==> src/rtl/hdmi_period_sequencer_if.sv <==
// hdmi_period_sequencer_if
// Raster and TMDS-period bus between the period sequencer (master) and the
// packet source / TMDS channel encoders (slave). Clock and reset stay outside
// the interface as plain ports of the sequencer.
interface hdmi_period_sequencer_if;

    // Packet handshake
    logic       packet_pending;     // source has a 32-word packet ready
    logic       packet_ack;         // one-cycle pulse on the last data word
    logic [4:0] packet_word_idx;    // word index during island data, else 0

    // Raster position and syncs
    logic [9:0] cx;                 // current column
    logic [9:0] cy;                 // current line
    logic       hsync;              // active-low
    logic       vsync;              // active-low

    // Period classification for the channel encoders
    logic [2:0] mode;               // TMDS period type of the current pixel
    logic [3:0] ctl;                // CTL3..0 for channels 1/2
    logic       video_data_enable;  // high iff mode is video data

    // Sequencer side
    modport master (
        input  packet_pending,
        output packet_ack, packet_word_idx,
        output cx, cy, hsync, vsync,
        output mode, ctl, video_data_enable
    );

    // Packet source / encoder side
    modport slave (
        output packet_pending,
        input  packet_ack, packet_word_idx,
        input  cx, cy, hsync, vsync,
        input  mode, ctl, video_data_enable
    );

endinterface

==> src/rtl/hdmi_period_sequencer.sv <==
// hdmi_period_sequencer
// Pixel-domain raster counter, sync generator and TMDS period scheduler.
// Every pixel clock is classified as control, video preamble / guard band /
// data, or data-island preamble / guard band / data. At most one 32-word
// packet is placed in each horizontal blanking interval.
//
// Build option: define HDMI_PERIOD_SEQ_DVI_EN for DVI-only output (no data
// islands, no video preamble or guard band, packet_pending ignored).
module hdmi_period_sequencer #(
    parameter int FRAME_WIDTH    = 800,  // total pixels per line
    parameter int FRAME_HEIGHT   = 525,  // total lines per frame
    parameter int SCREEN_START_X = 160,  // first active pixel column
    parameter int SCREEN_START_Y = 45,   // first active line
    parameter int HSYNC_START    = 16,   // first cx with hsync asserted
    parameter int HSYNC_LEN      = 96,   // hsync width in pixels
    parameter int VSYNC_START    = 10,   // first cy with vsync asserted
    parameter int VSYNC_LEN      = 2,    // vsync height in lines
    parameter int DI_START       = 0     // cx of the first island preamble cycle
) (
    input  logic                    clk_pixel,
    input  logic                    reset,
    hdmi_period_sequencer_if.master bus
);

    // ------------------------------------------------------------------
    // Period encoding seen by the TMDS channel encoders
    // ------------------------------------------------------------------
    typedef enum logic [2:0] {
        PERIOD_CTRL     = 3'd0,
        PERIOD_VID_PRE  = 3'd1,
        PERIOD_VID_GB   = 3'd2,
        PERIOD_VID_DATA = 3'd3,
        PERIOD_DI_PRE   = 3'd4,
        PERIOD_DI_GB    = 3'd5,
        PERIOD_DI_DATA  = 3'd6
    } period_e;

    localparam logic [3:0] CTL_NONE    = 4'b0000;
    localparam logic [3:0] CTL_VID_PRE = 4'b0001;
    localparam logic [3:0] CTL_DI_PRE  = 4'b0101;

    // Raster landmarks, pre-sized to the 10-bit counters
    localparam logic [9:0] X_LAST   = 10'(FRAME_WIDTH - 1);
    localparam logic [9:0] Y_LAST   = 10'(FRAME_HEIGHT - 1);
    localparam logic [9:0] X_ACTIVE = 10'(SCREEN_START_X);
    localparam logic [9:0] Y_ACTIVE = 10'(SCREEN_START_Y);
    localparam logic [9:0] X_VPRE   = 10'(SCREEN_START_X - 10);
    localparam logic [9:0] X_VGB    = 10'(SCREEN_START_X - 2);
    localparam logic [9:0] HS_FIRST = 10'(HSYNC_START);
    localparam logic [9:0] HS_END   = 10'(HSYNC_START + HSYNC_LEN);
    localparam logic [9:0] VS_FIRST = 10'(VSYNC_START);
    localparam logic [9:0] VS_END   = 10'(VSYNC_START + VSYNC_LEN);

    // Island layout as offsets from DI_START
    localparam logic [9:0] DI_FIRST    = 10'(DI_START);
    localparam logic [9:0] DI_OFF_LGB  = 10'd8;   // leading guard band
    localparam logic [9:0] DI_OFF_DATA = 10'd10;  // first packet word
    localparam logic [9:0] DI_OFF_ACK  = 10'd41;  // last packet word
    localparam logic [9:0] DI_OFF_TGB  = 10'd42;  // trailing guard band
    localparam logic [9:0] DI_LEN      = 10'd44;  // flag clears here
    localparam logic [9:0] DI_END      = 10'(DI_START + 44);

    // ------------------------------------------------------------------
    // Elaboration-time parameter sanity
    // ------------------------------------------------------------------
    if (DI_START + 44 > SCREEN_START_X - 10) begin : g_di_overlap_check
        $error("hdmi_period_sequencer: DI_START+44 must be <= SCREEN_START_X-10 so islands cannot overlap the video preamble");
    end

    if (FRAME_WIDTH > 1024 || FRAME_HEIGHT > 1024) begin : g_counter_width_check
        $error("hdmi_period_sequencer: FRAME_WIDTH and FRAME_HEIGHT must fit the 10-bit raster counters");
    end

    // ------------------------------------------------------------------
    // State
    // ------------------------------------------------------------------
    logic [9:0] cx_q,     cx_d;
    logic [9:0] cy_q,     cy_d;
    logic       hsync_q,  hsync_d;
    logic       vsync_q,  vsync_d;
    period_e    mode_q,   mode_d;
    logic [3:0] ctl_q,    ctl_d;
    logic       vde_q,    vde_d;
    logic       ack_q,    ack_d;
    logic [4:0] idx_q,    idx_d;
    logic       island_q, island_d;   // a packet is committed to the current line

    // Decode helpers
    logic [9:0] di_off;
    logic       video_line;

    // Raster counters: cx every clock, cy on each cx wrap.
    always_comb begin
        // NOTE: every variable driven here gets a default first so no path leaves it unassigned and no latch is inferred.
        cx_d = cx_q + 10'd1;
        cy_d = cy_q;
        if (cx_q == X_LAST) begin
            cx_d = '0;
            cy_d = (cy_q == Y_LAST) ? '0 : cy_q + 10'd1;
        end
    end

`ifdef HDMI_PERIOD_SEQ_DVI_EN
    // DVI-only: islands never commit and the packet source is not observed.
    logic unused_packet_pending;
    assign unused_packet_pending = bus.packet_pending;

    always_comb begin
        island_d = 1'b0;
    end
`else
    // Island arbitration: commit on the last pixel of a line, release after the trailing guard band.
    always_comb begin
        island_d = island_q;
        if (cx_q == X_LAST) begin
            island_d = bus.packet_pending;
        end else if (cx_d == DI_END) begin
            island_d = 1'b0;
        end
    end
`endif

    // Next-pixel classification; decoded from the next raster position so registered outputs line up with cx/cy.
    always_comb begin
        mode_d     = PERIOD_CTRL;
        ctl_d      = CTL_NONE;
        ack_d      = 1'b0;
        idx_d      = '0;
        di_off     = cx_d - DI_FIRST;
        video_line = (cy_d >= Y_ACTIVE);

        hsync_d = !((cx_d >= HS_FIRST) && (cx_d < HS_END));
        vsync_d = !((cy_d >= VS_FIRST) && (cy_d < VS_END));

        // Video periods take priority over islands.
        if (video_line && (cx_d >= X_ACTIVE)) begin
            mode_d = PERIOD_VID_DATA;
        end
`ifndef HDMI_PERIOD_SEQ_DVI_EN
        else if (video_line && (cx_d >= X_VPRE) && (cx_d < X_VGB)) begin
            mode_d = PERIOD_VID_PRE;
            ctl_d  = CTL_VID_PRE;
        end else if (video_line && (cx_d >= X_VGB)) begin
            mode_d = PERIOD_VID_GB;
        end else if (island_d && (di_off < DI_LEN)) begin
            // di_off wraps to a large value left of DI_START, so one compare bounds both ends.
            if (di_off < DI_OFF_LGB) begin
                mode_d = PERIOD_DI_PRE;
                ctl_d  = CTL_DI_PRE;
            end else if (di_off < DI_OFF_DATA || di_off >= DI_OFF_TGB) begin
                mode_d = PERIOD_DI_GB;
            end else begin
                mode_d = PERIOD_DI_DATA;
                idx_d  = 5'(di_off - DI_OFF_DATA);
            end
            ack_d = (di_off == DI_OFF_ACK);
        end
`endif

        vde_d = (mode_d == PERIOD_VID_DATA);
    end

    // Register every output so the whole bus changes together on the pixel clock.
    always_ff @(posedge clk_pixel or posedge reset) begin
        // NOTE: sequential state uses non-blocking assignments so all registers update from the same pre-edge values.
        if (reset) begin
            cx_q     <= '0;
            cy_q     <= '0;
            hsync_q  <= 1'b1;
            vsync_q  <= 1'b1;
            mode_q   <= PERIOD_CTRL;
            ctl_q    <= CTL_NONE;
            vde_q    <= 1'b0;
            ack_q    <= 1'b0;
            idx_q    <= '0;
            island_q <= 1'b0;
        end else begin
            cx_q     <= cx_d;
            cy_q     <= cy_d;
            hsync_q  <= hsync_d;
            vsync_q  <= vsync_d;
            mode_q   <= mode_d;
            ctl_q    <= ctl_d;
            vde_q    <= vde_d;
            ack_q    <= ack_d;
            idx_q    <= idx_d;
            island_q <= island_d;
        end
    end

    // Drive the bus straight from the registers.
    assign bus.cx                = cx_q;
    assign bus.cy                = cy_q;
    assign bus.hsync             = hsync_q;
    assign bus.vsync             = vsync_q;
    assign bus.mode              = mode_q;
    assign bus.ctl               = ctl_q;
    assign bus.video_data_enable = vde_q;
    assign bus.packet_ack        = ack_q;
    assign bus.packet_word_idx   = idx_q;

endmodule

==> src/flat_wrapper.sv <==
// flat-port wrapper written by rule: the top's interface ports become plain ports
module hdmi_period_sequencer_flat 
#(
    parameter int FRAME_WIDTH    = 800,                          
    parameter int FRAME_HEIGHT   = 525,                          
    parameter int SCREEN_START_X = 160,                              
    parameter int SCREEN_START_Y = 45,                       
    parameter int HSYNC_START    = 16,                                  
    parameter int HSYNC_LEN      = 96,                           
    parameter int VSYNC_START    = 10,                                  
    parameter int VSYNC_LEN      = 2,                            
    parameter int DI_START       = 0                                             
)
  (clk_pixel, reset, bus_packet_pending, bus_packet_ack, bus_packet_word_idx, bus_cx, bus_cy, bus_hsync, bus_vsync, bus_mode, bus_ctl, bus_video_data_enable);
  hdmi_period_sequencer_if bus_i ();
  input  logic clk_pixel;
  input  logic reset;
  input wire logic [$bits(bus_i.packet_pending)-1:0] bus_packet_pending;
  output wire logic [$bits(bus_i.packet_ack)-1:0] bus_packet_ack;
  output wire logic [$bits(bus_i.packet_word_idx)-1:0] bus_packet_word_idx;
  output wire logic [$bits(bus_i.cx)-1:0] bus_cx;
  output wire logic [$bits(bus_i.cy)-1:0] bus_cy;
  output wire logic [$bits(bus_i.hsync)-1:0] bus_hsync;
  output wire logic [$bits(bus_i.vsync)-1:0] bus_vsync;
  output wire logic [$bits(bus_i.mode)-1:0] bus_mode;
  output wire logic [$bits(bus_i.ctl)-1:0] bus_ctl;
  output wire logic [$bits(bus_i.video_data_enable)-1:0] bus_video_data_enable;
  assign bus_i.packet_pending = bus_packet_pending;
  assign bus_packet_ack = bus_i.packet_ack;
  assign bus_packet_word_idx = bus_i.packet_word_idx;
  assign bus_cx = bus_i.cx;
  assign bus_cy = bus_i.cy;
  assign bus_hsync = bus_i.hsync;
  assign bus_vsync = bus_i.vsync;
  assign bus_mode = bus_i.mode;
  assign bus_ctl = bus_i.ctl;
  assign bus_video_data_enable = bus_i.video_data_enable;
  hdmi_period_sequencer #(.FRAME_WIDTH(FRAME_WIDTH), .FRAME_HEIGHT(FRAME_HEIGHT), .SCREEN_START_X(SCREEN_START_X), .SCREEN_START_Y(SCREEN_START_Y), .HSYNC_START(HSYNC_START), .HSYNC_LEN(HSYNC_LEN), .VSYNC_START(VSYNC_START), .VSYNC_LEN(VSYNC_LEN), .DI_START(DI_START)) u_core (.clk_pixel(clk_pixel), .reset(reset), .bus(bus_i));
endmodule
==> config.mk <==
export PLATFORM = asap7
export DESIGN_NAME = hdmi_period_sequencer_flat
export DESIGN_NICKNAME = d
export VERILOG_FILES = /design/src/rtl/hdmi_period_sequencer_if.sv /design/src/rtl/hdmi_period_sequencer.sv /design/src/flat_wrapper.sv
export SDC_FILE = /design/constraint.sdc
export NUM_CORES = 1
export LEC_CHECK = 0
export BUFFER_PORTS_ARGS = -buffer_cell BUFx2_ASAP7_75t_R
export CORE_MARGIN = 1
export CORE_UTILIZATION = 52
export CORNER = TC
export CTS_BUF_LIST = BUFx8_ASAP7_75t_R
export CTS_CLUSTER_DIAMETER = 8
export DETAILED_ROUTE_END_ITERATION = 12
export GPL_TIMING_DRIVEN = 0
export PLACE_DENSITY = 0.77
export SLEW_MARGIN = 30
export SYNTH_ARGS = -nofsm -noshare
export SYNTH_HDL_FRONTEND = slang
export SYNTH_SLANG_ARGS = --single-unit
==> constraint.sdc <==
# times in ps, capacitances in fF
create_clock -name clk_pixel -period 325 [get_ports clk_pixel]
set_input_delay 65 -clock clk_pixel [delete_from_list [all_inputs] [get_ports clk_pixel]]
set_output_delay 65 -clock clk_pixel [all_outputs]
set_load 10 [all_outputs]
==> flow_summary_export.csv, run 1 <==
group,metric,value,unit
synthesis,synth_most_common_cell,"INVx1",
route,remaining_drc_errors,0,
clocking,clockBufferDepth,2,
critical_path,cp-start-kind,"flop",
critical_path,end_kind,"flop",
synthesis,yosysTopAreaCellShare,0.429,
synthesis,synthFlopType,"DFFASRHQNx1",
timing,setup_viol,12,
route,wl_per_cell,1.48,um
flow_run,drv_cap,0,
critical_path,crit_fanout,7,
critical_path,cp_top_family,"simple AND/OR/NAND/NOR gates",
critical_path,cp_cell_sequence,"BUFx6f -> OR5x1 -> OR5x1 -> BUFx6f -> OR3x1 -> AO32x1 -> AO21x2 -> AO32x1",
floorplan,pin_count,39,
status,violations,"negative setup slack",
synthesis,ys_seq_area_frac,0.429,
synthesis,synthTopCellsByCount,"INVx1, DFFASRHQNx1, AND2x2, OR3x1, XNOR2x2",
floorplan,coreArea,58.0,sq um
floorplan,initial_core_util,0.533,
route,ant_nets,0,
timing,timing.hold.ws,52.6,ps
synthesis,synth.area.top_cells,"DFFASRHQNx1, INVx1, XNOR2x2, AND2x2, OR3x1",
placed_design,place.gp.congestion,0.529,
route,routed_wirelength,568,um
critical_path,critPathKind,"reg2reg",
clocking,clock_latency,48,ps
timing,fin_crit_sh,1.10,
power_and_ir_drop,power_density,4880,mW/mm^2
synthesis,synthCells,230,
floorplan,die_w,9.71,um
clocking,cts.sinks,35,
floorplan,rows,28,
clocking,postCtsHoldBufs,0,
critical_path,arrival,397,ps
floorplan,die_h,9.71,um
synthesis,synth_top_cell_by_area,"DFFASRHQNx1",
route,via_per_inst,6.09,
route,dr.pass1.iters,3,
status,status,"finished, violations left",
synthesis,synthArstFlopShare,1.00,
grt,grtUsageTotal,0.0747,
clocking,cts_root_buf,"BUFx8",
timing,tightest_slew,150,ps
synthesis,synth.avg_cell_area,0.134,sq um
synthesis,yosys_register_bits,35,
placed_design,port_buffers,36,
grt,grt_pass1_vias,2059,
placed_design,dp_hpwl,416,um
clocking,htreeDepth,2,
power_and_ir_drop,ir_worst_vdd,0.00202,V
timing,fmax,2800,MHz
timing,fin_ws,-31.6,ps
timing,rsz0062_at_grt,"yes",
power_and_ir_drop,p_total,198,uW
clocking,cts_buffers,5,
power_and_ir_drop,power_leakage,0.0397,uW
timing,slew_viol_final,0,
placed_design,dp.cells,357,
finish,num_antenna_cells,0,
critical_path,critPathSlowestCell,"DFFASRHQNx1",
finish,finish.utilization,0.699,
finish,layout-drive-gt1-share,0.401,
synthesis,synth_cell_types,31,
floorplan,die_area,94.3,sq um
finish,stdcell_count,385,
critical_path,critPathMaxStageDelay,60,ps
clocking,clk_pin_slew,15,ps
route,drt_iter0_markers,37,
synthesis,synth_area,30.9,sq um
grt,grt_start_max_net_pins,36,
synthesis,ys_warn_count,1,
finish,nFillCells,325,
timing,relSlewSlack,0.532,
critical_path,required,366,ps
finish,nets,331,
timing,final_hold_viol_count,0,
critical_path,cp_num_buf_inv,2,
clocking,cts_tree,"built",
min_path,hp-class,"in2async",
timing,clock_skew,3.02,ps
route,vias,2346,
grt,grt-ovfl-total,0,
finish,syn2layout_area_growth,31.2,%
grt,grt_pass1_wl,939,um
timing,period_minus_slack,357,ps
## registers in the layout, summed over array words and instances, names as in the netlist
| signal | count |
|---|---|
| u_core.bus.ctl | 2 |
| u_core.bus.cx | 10 |
| u_core.bus.cy | 10 |
| u_core.bus.hsync | 1 |
| u_core.bus.mode | 3 |
| u_core.bus.packet_ack | 1 |
| u_core.bus.packet_word_idx | 5 |
| u_core.bus.video_data_enable | 1 |
| u_core.bus.vsync | 1 |
| u_core.island_q | 1 |
## final cells by class
class,instances,area (sq um),area share
repair buffers,56,4.55,0.112
clock inverters,1,0.0437,0.00108
flip-flops and latches,35,13.3,0.327
clock buffers,7,1.22,0.0302
plain buffers,15,1.47,0.0363
well taps,56,1.63,0.0403
tie cells,37,1.62,0.0399
multi-input cells,130,14.6,0.360
inverters,48,2.14,0.0529
## repair_timing
| item | 4_1_cts | 5_1_grt |
|---|---|---|
| cloned | 0 | 0 |
| setup endpoints to repair | 15 | 18 |
| hold endpoints to repair | 0 | 0 |
| pin swaps | 9 | 5 |
| setup buffers | 12 | 8 |
| resized for setup | 9 | 5 |
## power by group
| part | total [uW] | internal, uW | switching (uW) |
|---|---|---|---|
| clock | 116 | 73.3 | 43.1 |
| combinational | 7.82 | 0.703 | 7.08 |
| sequential | 73.6 | 73.6 | 0 |
| total | 198 | 148 | 50.2 |
## kinds of logic after synthesis
kind of cell,count (synthesis),share of synthesized area
buf+inv,63,0.112
compound gates,36,0.146
flops,35,0.429
other cells,2,0.00283
xor+xnor,10,0.0519
simple gates,84,0.258
## through the flow
step	setup TNS (ps)	worst slack, ps	area (sq um)
finish	-193	-31.6	40.5
global route	-292	-40.3	40.5
CTS	-172	-30.6	39.7
detailed placement	-193	-36.0	36.9
global placement	-194	-34.1	36.9
floorplan	-45.1	-16.0	32.6
## worst paths after layout
kind / startpoint / endpoint / slack, ps / depth (start not counted)
setup / recovery: u_core.bus.cx[3] / u_core.bus.ctl[0] / -32 / 8
hold / removal: reset / u_core.bus.cx[3] / 53 / 2
setup reg to reg: u_core.bus.cx[3] / u_core.bus.ctl[0] / -32 / 8
hold reg to reg: u_core.bus.cx[0] / u_core.bus.cx[0] / 70 / 1
max in group asynchronous: reset / u_core.bus.hsync / 207 / 2
min in group clk_pixel: bus_packet_pending / u_core.island_q / 54 / 3
## cell usage in the layout, fill, tap and decap left out, types with 4 or more instances in the layout
master       netlist  layout
DFFASRHQNx1       35      35
NOR2x1             7       4
BUFx3              3      18
NAND2x1            8       7
AND3x1             9       8
AND2x2            15      13
BUFx8              0       7
AO32x1             4       4
AOI21x1            4       4
TIEHIx1            1      35
OR4x1              8       8
XNOR2x2           10      10
INVx1             48      46
OR3x1             15      15
BUFx2              9      45
OA21x2             4       4
BUFx6f             3       8
OR2x2              9       9
OAI21x1            5       5
OR5x1              6       6
## layer usage
layer	wire [um]	part of all wire	vias up	global-route usage
M6	0	0	0	0
M1	-	-	913	-
M4	45	0.079	29	0.0181
M2	222	0.39	1264	0.175
M7	0	0	-	0
M3	283	0.50	140	0.147
M5	17	0.030	0	0.0251
Power figures use the tool's default switching activity.
==> run 2: changes to the inputs <==
--- a/config.mk
+++ b/config.mk
@@ -7,13 +7,14 @@
 export LEC_CHECK = 0
 export BUFFER_PORTS_ARGS = -buffer_cell BUFx2_ASAP7_75t_R
 export CORE_MARGIN = 1
-export CORE_UTILIZATION = 52
+export CORE_UTILIZATION = 63
 export CORNER = TC
 export CTS_BUF_LIST = BUFx8_ASAP7_75t_R
 export CTS_CLUSTER_DIAMETER = 8
 export DETAILED_ROUTE_END_ITERATION = 12
 export GPL_TIMING_DRIVEN = 0
-export PLACE_DENSITY = 0.77
+export PLACE_DENSITY = 0.88
+export RECOVER_POWER = 50
 export SLEW_MARGIN = 30
 export SYNTH_ARGS = -nofsm -noshare
 export SYNTH_HDL_FRONTEND = slang
==> constraint.sdc (replaced) <==
# times in ps, capacitances in fF
create_clock -name clk_pixel -period 440 [get_ports clk_pixel]
set_input_delay 88 -clock clk_pixel [delete_from_list [all_inputs] [get_ports clk_pixel]]
set_output_delay 88 -clock clk_pixel [all_outputs]
set_load 10 [all_outputs]
==> flow_summary_export.csv, run 2 (synthesized netlist as in run 1, its figures left out) <==
group,metric,value,unit
timing,fmax,2680,MHz
finish,final_cell_mix,"INVx1, BUFx2, DFFASRHQNx1, TIEHIx1",
placed_design,dp_hpwl,424,um
critical_path,cp-start-kind,"flop",
finish,layout_commonest_cell,"INVx1",
timing,period_minus_slack,373,ps
floorplan,die_w,9.00,um
critical_path,required,481,ps
floorplan,rows,25,
route,wl_m2,185,um
clocking,cts_resized,0,
timing,relSlewSlack,0.0493,
route,dr.pass1.iters,3,
finish,num_antenna_cells,0,
critical_path,arrival,413,ps
floorplan,die_area,81.1,sq um
finish,nFillCells,242,
clocking,cts_setup_buffers,0,
route,vias,2249,
critical_path,crit_fanout,10,
clocking,cts.sinks,35,
route,via_per_inst,6.28,
clocking,cts_buffers,5,
grt,grtUsageTotal,0.0899,
clocking,htreeDepth,2,
finish,nets,311,
grt,grt-ovfl-total,0,
timing,tightest_slew,304,ps
finish,seq_area,13.3,sq um
route,routed_wirelength,553,um
power_and_ir_drop,power_leakage,0.0332,uW
finish,syn2layout_area_growth,21.7,%
placed_design,place_area,36.5,sq um
route,remaining_drc_errors,0,
min_path,hp-class,"reg2reg",
power_and_ir_drop,power_density,3670,mW/mm^2
clocking,cts_root_buf,"BUFx8",
finish,final_cell_area,37.6,sq um
timing,slew_viol_final,0,
clocking,clock_latency,47,ps
placed_design,place.gp.congestion,0.526,
route,ant_nets,0,
grt,grt_pass1_wl,912,um
timing,rsz0062_at_grt,"no",
timing,final_hold_viol_count,0,
placed_design,port_buffers,36,
floorplan,initial_core_util,0.657,
status,status,"completed",
timing,fin_crit_sh,0.847,
power_and_ir_drop,ir_worst_vdd,0.00178,V
route,dr_wl_m4,78,um
floorplan,die_h,9.00,um
timing,setup_tns,0,ps
critical_path,critPathKind,"reg2reg",
clocking,cts_tree,"built",
critical_path,end_kind,"flop",
grt,grt_pass1_vias,2016,
timing,clock_skew,2.24,ps
clocking,postCtsHoldBufs,0,
clocking,clk_pin_slew,14,ps
route,m3RoutedLength,268,um
flow_run,drv_cap,0,
finish,layout-drive-gt1-share,0.331,
floorplan,coreArea,47.0,sq um
route,drt_iter0_markers,78,
route,wl_per_cell,1.54,um
floorplan,pin_count,39,
clocking,clockBufferDepth,2,
finish,multiInputGateArea,14.1,sq um
grt,grt_start_max_net_pins,36,
timing,setup_viol,0,
==> run 2: layer usage <==
layer  global-route usage  vias to the layer above  share of wire
M2                  0.206                     1189           0.33
M1                      -                      872              -
M5                 0.0300                        0          0.036
M4                 0.0365                       25           0.14
M6                      0                        0              0
M7                      0                        -              0
M3                  0.171                      163           0.48
==> run 2: layout make-up <==
type,count,area share
tie cells,37,0.0430
flip-flops and latches,35,0.353
inverters,48,0.0558
well taps,50,0.0388
repair buffers,36,0.0698
clock buffers,6,0.0279
clock inverters,1,0.00155
multi-input cells,130,0.375
plain buffers,15,0.0357
==> run 2: worst paths after layout <==
kind,start,cells past startpoint,slack [ps],endpoint
min,u_core.bus.cx[0],0,46,u_core.bus.cx[0]
min in group asynchronous,reset,2,114,u_core.bus.cy[3]
max reg2reg,u_core.bus.cx[0],8,67,u_core.bus.mode[0]
max in group asynchronous,reset,2,218,u_core.bus.vsync
max,u_core.bus.cx[0],8,67,u_core.bus.mode[0]
min reg2reg,u_core.bus.cx[0],0,46,u_core.bus.cx[0]
==> run 2: metrics by stage <==
stage          hold slack [ps]   util  std cells  power [uW]  worst slack, ps
4_1_cts                   46.7  0.801        358         138             74.2
5_1_grt                   48.3  0.800        358         142             56.5
3_5_place_dp              46.1  0.777        351        61.3             79.6
6_report                  46.4  0.800        358         138             67.4
3_3_place_gp              46.0  0.777        351        61.3             81.1
2_1_floorplan             44.5      -        265        60.7             83.1
==> run 2: critical path: stages (launching register included) <==
cell	delay [ps]
DFFASRHQNx1	60
BUFx2	37
OR5x1	50
OR5x1	58
BUFx6f	28
OR3x1	33
AO32x1	35
AO21x1	31
AO32x1	34
==> run 2: report_power, final <==
part | total, uW | switching, uW | internal, uW
combinational | 5.79 | 5.25 | 0.506
clock | 77.9 | 31.2 | 46.7
sequential | 54.4 | 0 | 54.4
total | 138 | 36.5 | 102
==> run 3: changes to the inputs <==
--- a/config.mk
+++ b/config.mk
@@ -5,15 +5,16 @@
 export SDC_FILE = /design/constraint.sdc
 export NUM_CORES = 1
 export LEC_CHECK = 0
+export ABC_AREA = 1
 export BUFFER_PORTS_ARGS = -buffer_cell BUFx2_ASAP7_75t_R
 export CORE_MARGIN = 1
-export CORE_UTILIZATION = 63
+export CORE_UTILIZATION = 53
 export CORNER = TC
 export CTS_BUF_LIST = BUFx8_ASAP7_75t_R
 export CTS_CLUSTER_DIAMETER = 8
 export DETAILED_ROUTE_END_ITERATION = 12
 export GPL_TIMING_DRIVEN = 0
-export PLACE_DENSITY = 0.88
+export PLACE_DENSITY = 0.78
 export RECOVER_POWER = 50
 export SLEW_MARGIN = 30
 export SYNTH_ARGS = -nofsm -noshare
==> constraint.sdc (replaced) <==
# times in ps, capacitances in fF
create_clock -name clk_pixel -period 319 [get_ports clk_pixel]
set_input_delay 63.8 -clock clk_pixel [delete_from_list [all_inputs] [get_ports clk_pixel]]
set_output_delay 63.8 -clock clk_pixel [all_outputs]
set_load 10 [all_outputs]
==> flow_summary_export.csv, run 3 <==
group,metric,value,unit
timing,rsz0062_at_grt,"yes",
grt,grt-ovfl-total,0,
clocking,cts_tree,"built",
power_and_ir_drop,switching_share,0.288,
route,wl_per_cell,1.45,um
floorplan,rows,29,
critical_path,end_kind,"flop",
clocking,clock_latency,48,ps
critical_path,arrival,366,ps
critical_path,crit_fanout,6,
finish,num_antenna_cells,0,
synthesis,synth_most_common_cell,"INVx1",
flow_run,drv_cap,0,
route,dr.pass1.iters,2,
grt,grt_pass1_wl,1010,um
critical_path,critPathKind,"reg2reg",
synthesis,synth_cell_types,29,
floorplan,initial_core_util,0.545,
finish,multiInputGateArea,17.8,sq um
placed_design,place_area,40.0,sq um
power_and_ir_drop,power_density,4230,mW/mm^2
finish,final_cell_area,43.6,sq um
clocking,clk_pin_slew,15,ps
floorplan,pin_count,39,
synthesis,synthArstFlopShare,1.00,
power_and_ir_drop,pwr-share-comb,0.044,
status,violations,"negative setup slack",
clocking,clockBufferDepth,2,
floorplan,die_h,10.0,um
synthesis,synth.avg_cell_area,0.129,sq um
timing,setup_viol,13,
route,drt_iter0_markers,11,
grt,grtUsageTotal,0.0781,
finish,layout_commonest_cell,"INVx1",
route,ant_nets,0,
power_and_ir_drop,power.share.clock,0.550,
timing,relSlewSlack,0.0630,
power_and_ir_drop,seqPwrFrac,0.406,
min_path,hp-class,"in2reg",
route,highest_layer,"M5",
power_and_ir_drop,ir_worst_vdd,0.00168,V
placed_design,dp_hpwl,473,um
finish,syn2layout_area_growth,27.6,%
clocking,cts.sinks,35,
finish,final_cell_mix,"INVx1, NOR2x1, BUFx2",
power_and_ir_drop,p_int,131,uW
synthesis,ys_warn_count,1,
route,remaining_drc_errors,0,
timing,period_minus_slack,337,ps
power_and_ir_drop,power_switching,53.0,uW
timing,slew_viol_final,0,
placed_design,port_buffers,36,
timing,fin_ws,-17.9,ps
placed_design,place.gp.congestion,0.531,
timing,timing.hold.ws,64.0,ps
route,vias,2410,
synthesis,synthCells,264,
synthesis,yosysTopAreaCellShare,0.389,
synthesis,synthTopCellsByCount,"INVx1, NOR2x1, NAND2x1, DFFASRHQNx1, OAI21x1",
clocking,cts_buffers,5,
critical_path,required,348,ps
timing,tightest_slew,300,ps
status,status,"finished, violations left",
grt,grt_start_max_net_pins,36,
synthesis,yosys_register_bits,35,
synthesis,ys_seq_area_frac,0.389,
critical_path,cp-start-kind,"flop",
synthesis,synth.area.top_cells,"DFFASRHQNx1, NOR2x1, NAND2x1, OAI21x1, INVx1",
finish,nets,369,
finish,layout-drive-gt1-share,0.294,
synthesis,synth_area,34.1,sq um
finish,seq_area,13.3,sq um
power_and_ir_drop,power_leakage,0.0391,uW
finish,nFillCells,348,
synthesis,synth_top_cell_by_area,"DFFASRHQNx1",
floorplan,die_w,10.0,um
timing,fin_crit_sh,1.06,
grt,grt_pass1_vias,2355,
route,m3RoutedLength,350,um
timing,clock_skew,3.26,ps
floorplan,die_area,100,sq um
route,dr_wl_m4,42,um
clocking,cts_root_buf,"BUFx8",
clocking,postCtsHoldBufs,0,
synthesis,synthFlopType,"DFFASRHQNx1",
floorplan,coreArea,62.6,sq um
route,routed_wirelength,617,um
timing,fmax,2970,MHz
clocking,htreeDepth,2,
route,via_per_inst,5.67,
route,wl_m2,203,um
timing,final_hold_viol_count,0,
## run 3: cell count changes after synthesis, sizes merged, moves of 11 or more
cell and change:
BUF -11, INV +11, NAND2 +33, NOR2 +41
OAI21 +18, OR3 -14, XOR2 +12
## run 3: cells by family after synthesis
| logic type | share of synthesized area |
|---|---|
| AND/OR/NAND/NOR | 0.317 |
| other | 0.00256 |
| flip-flops | 0.389 |
| AO/OA/AOI/OAI | 0.143 |
| buffers and inverters | 0.0876 |
| XOR/XNOR | 0.0611 |
## run 3: per-layer routing
layer | up-vias | track usage
M4 | 28 | 0.0229
M2 | 1313 | 0.149
M5 | 0 | 0.0200
M3 | 104 | 0.184
M6 | 0 | 0
M1 | 965 | -
M7 | - | 0
## run 3: power by group through the flow
stage	combinational (uW)	sequential (uW)	clock, uW
after floorplan	6.91	76.8	0
after CTS	7.97	74.9	103
after global placement	7.86	76.8	0
after global routing	8.71	74.8	106
after detailed placement	7.96	76.7	0
final	8.04	74.9	101
## run 3: final timing paths
check,slack (ps),endpoint,cells past startpoint,start
min in group asynchronous,93,u_core.bus.cy[9],2,reset
min reg2reg,80,u_core.bus.cx[0],1,u_core.bus.cx[0]
max in group asynchronous,117,u_core.bus.hsync,2,reset
min,64,u_core.island_q,3,bus_packet_pending
max reg2reg,-18,u_core.bus.ctl[0],10,u_core.bus.cx[0]
max,-18,u_core.bus.ctl[0],10,u_core.bus.cx[0]
## run 3: final cells by class
cell class / count / area share
Buffer: 4 / 0.00837
Clock buffer: 5 / 0.0201
Clock inverter: 3 / 0.00402
Inverter: 59 / 0.0633
Multi-Input combinational cell: 164 / 0.410
Sequential cell: 35 / 0.305
Tap cell: 58 / 0.0388
Tie cell: 37 / 0.0372
Timing Repair Buffer: 60 / 0.114
## run 3: timing repair
action                                  CTS  global route
setup buffers                            20             4
endpoints found under the setup margin   15            14
gates resized for setup                   6             2
pin swaps                                15            11
## run 3: stage by stage
stage | power [uW] | worst slack [ps] | TNS, ps | std cells | util
2_1_floorplan | 83.7 | -36.2 | -397 | 299 | -
4_1_cts | 186 | -20.1 | -156 | 421 | 0.690
6_report | 184 | -17.9 | -158 | 425 | 0.696
3_5_place_dp | 84.7 | -67.6 | -787 | 393 | 0.640
5_1_grt | 189 | -30.4 | -339 | 425 | 0.696
3_3_place_gp | 84.6 | -62.5 | -713 | 393 | 0.639
## run 3: worst max-delay path: stages (launching register included)
cell and delay, ps:
DFFASRHQNx1 69, NOR2x2 22, NAND2x2 26, BUFx6f 25
NOR2x1 14, XOR2x2 40, INVx1 18, NOR3x1 23
AND2x2 29, OAI21x1 30, OAI21x1 20
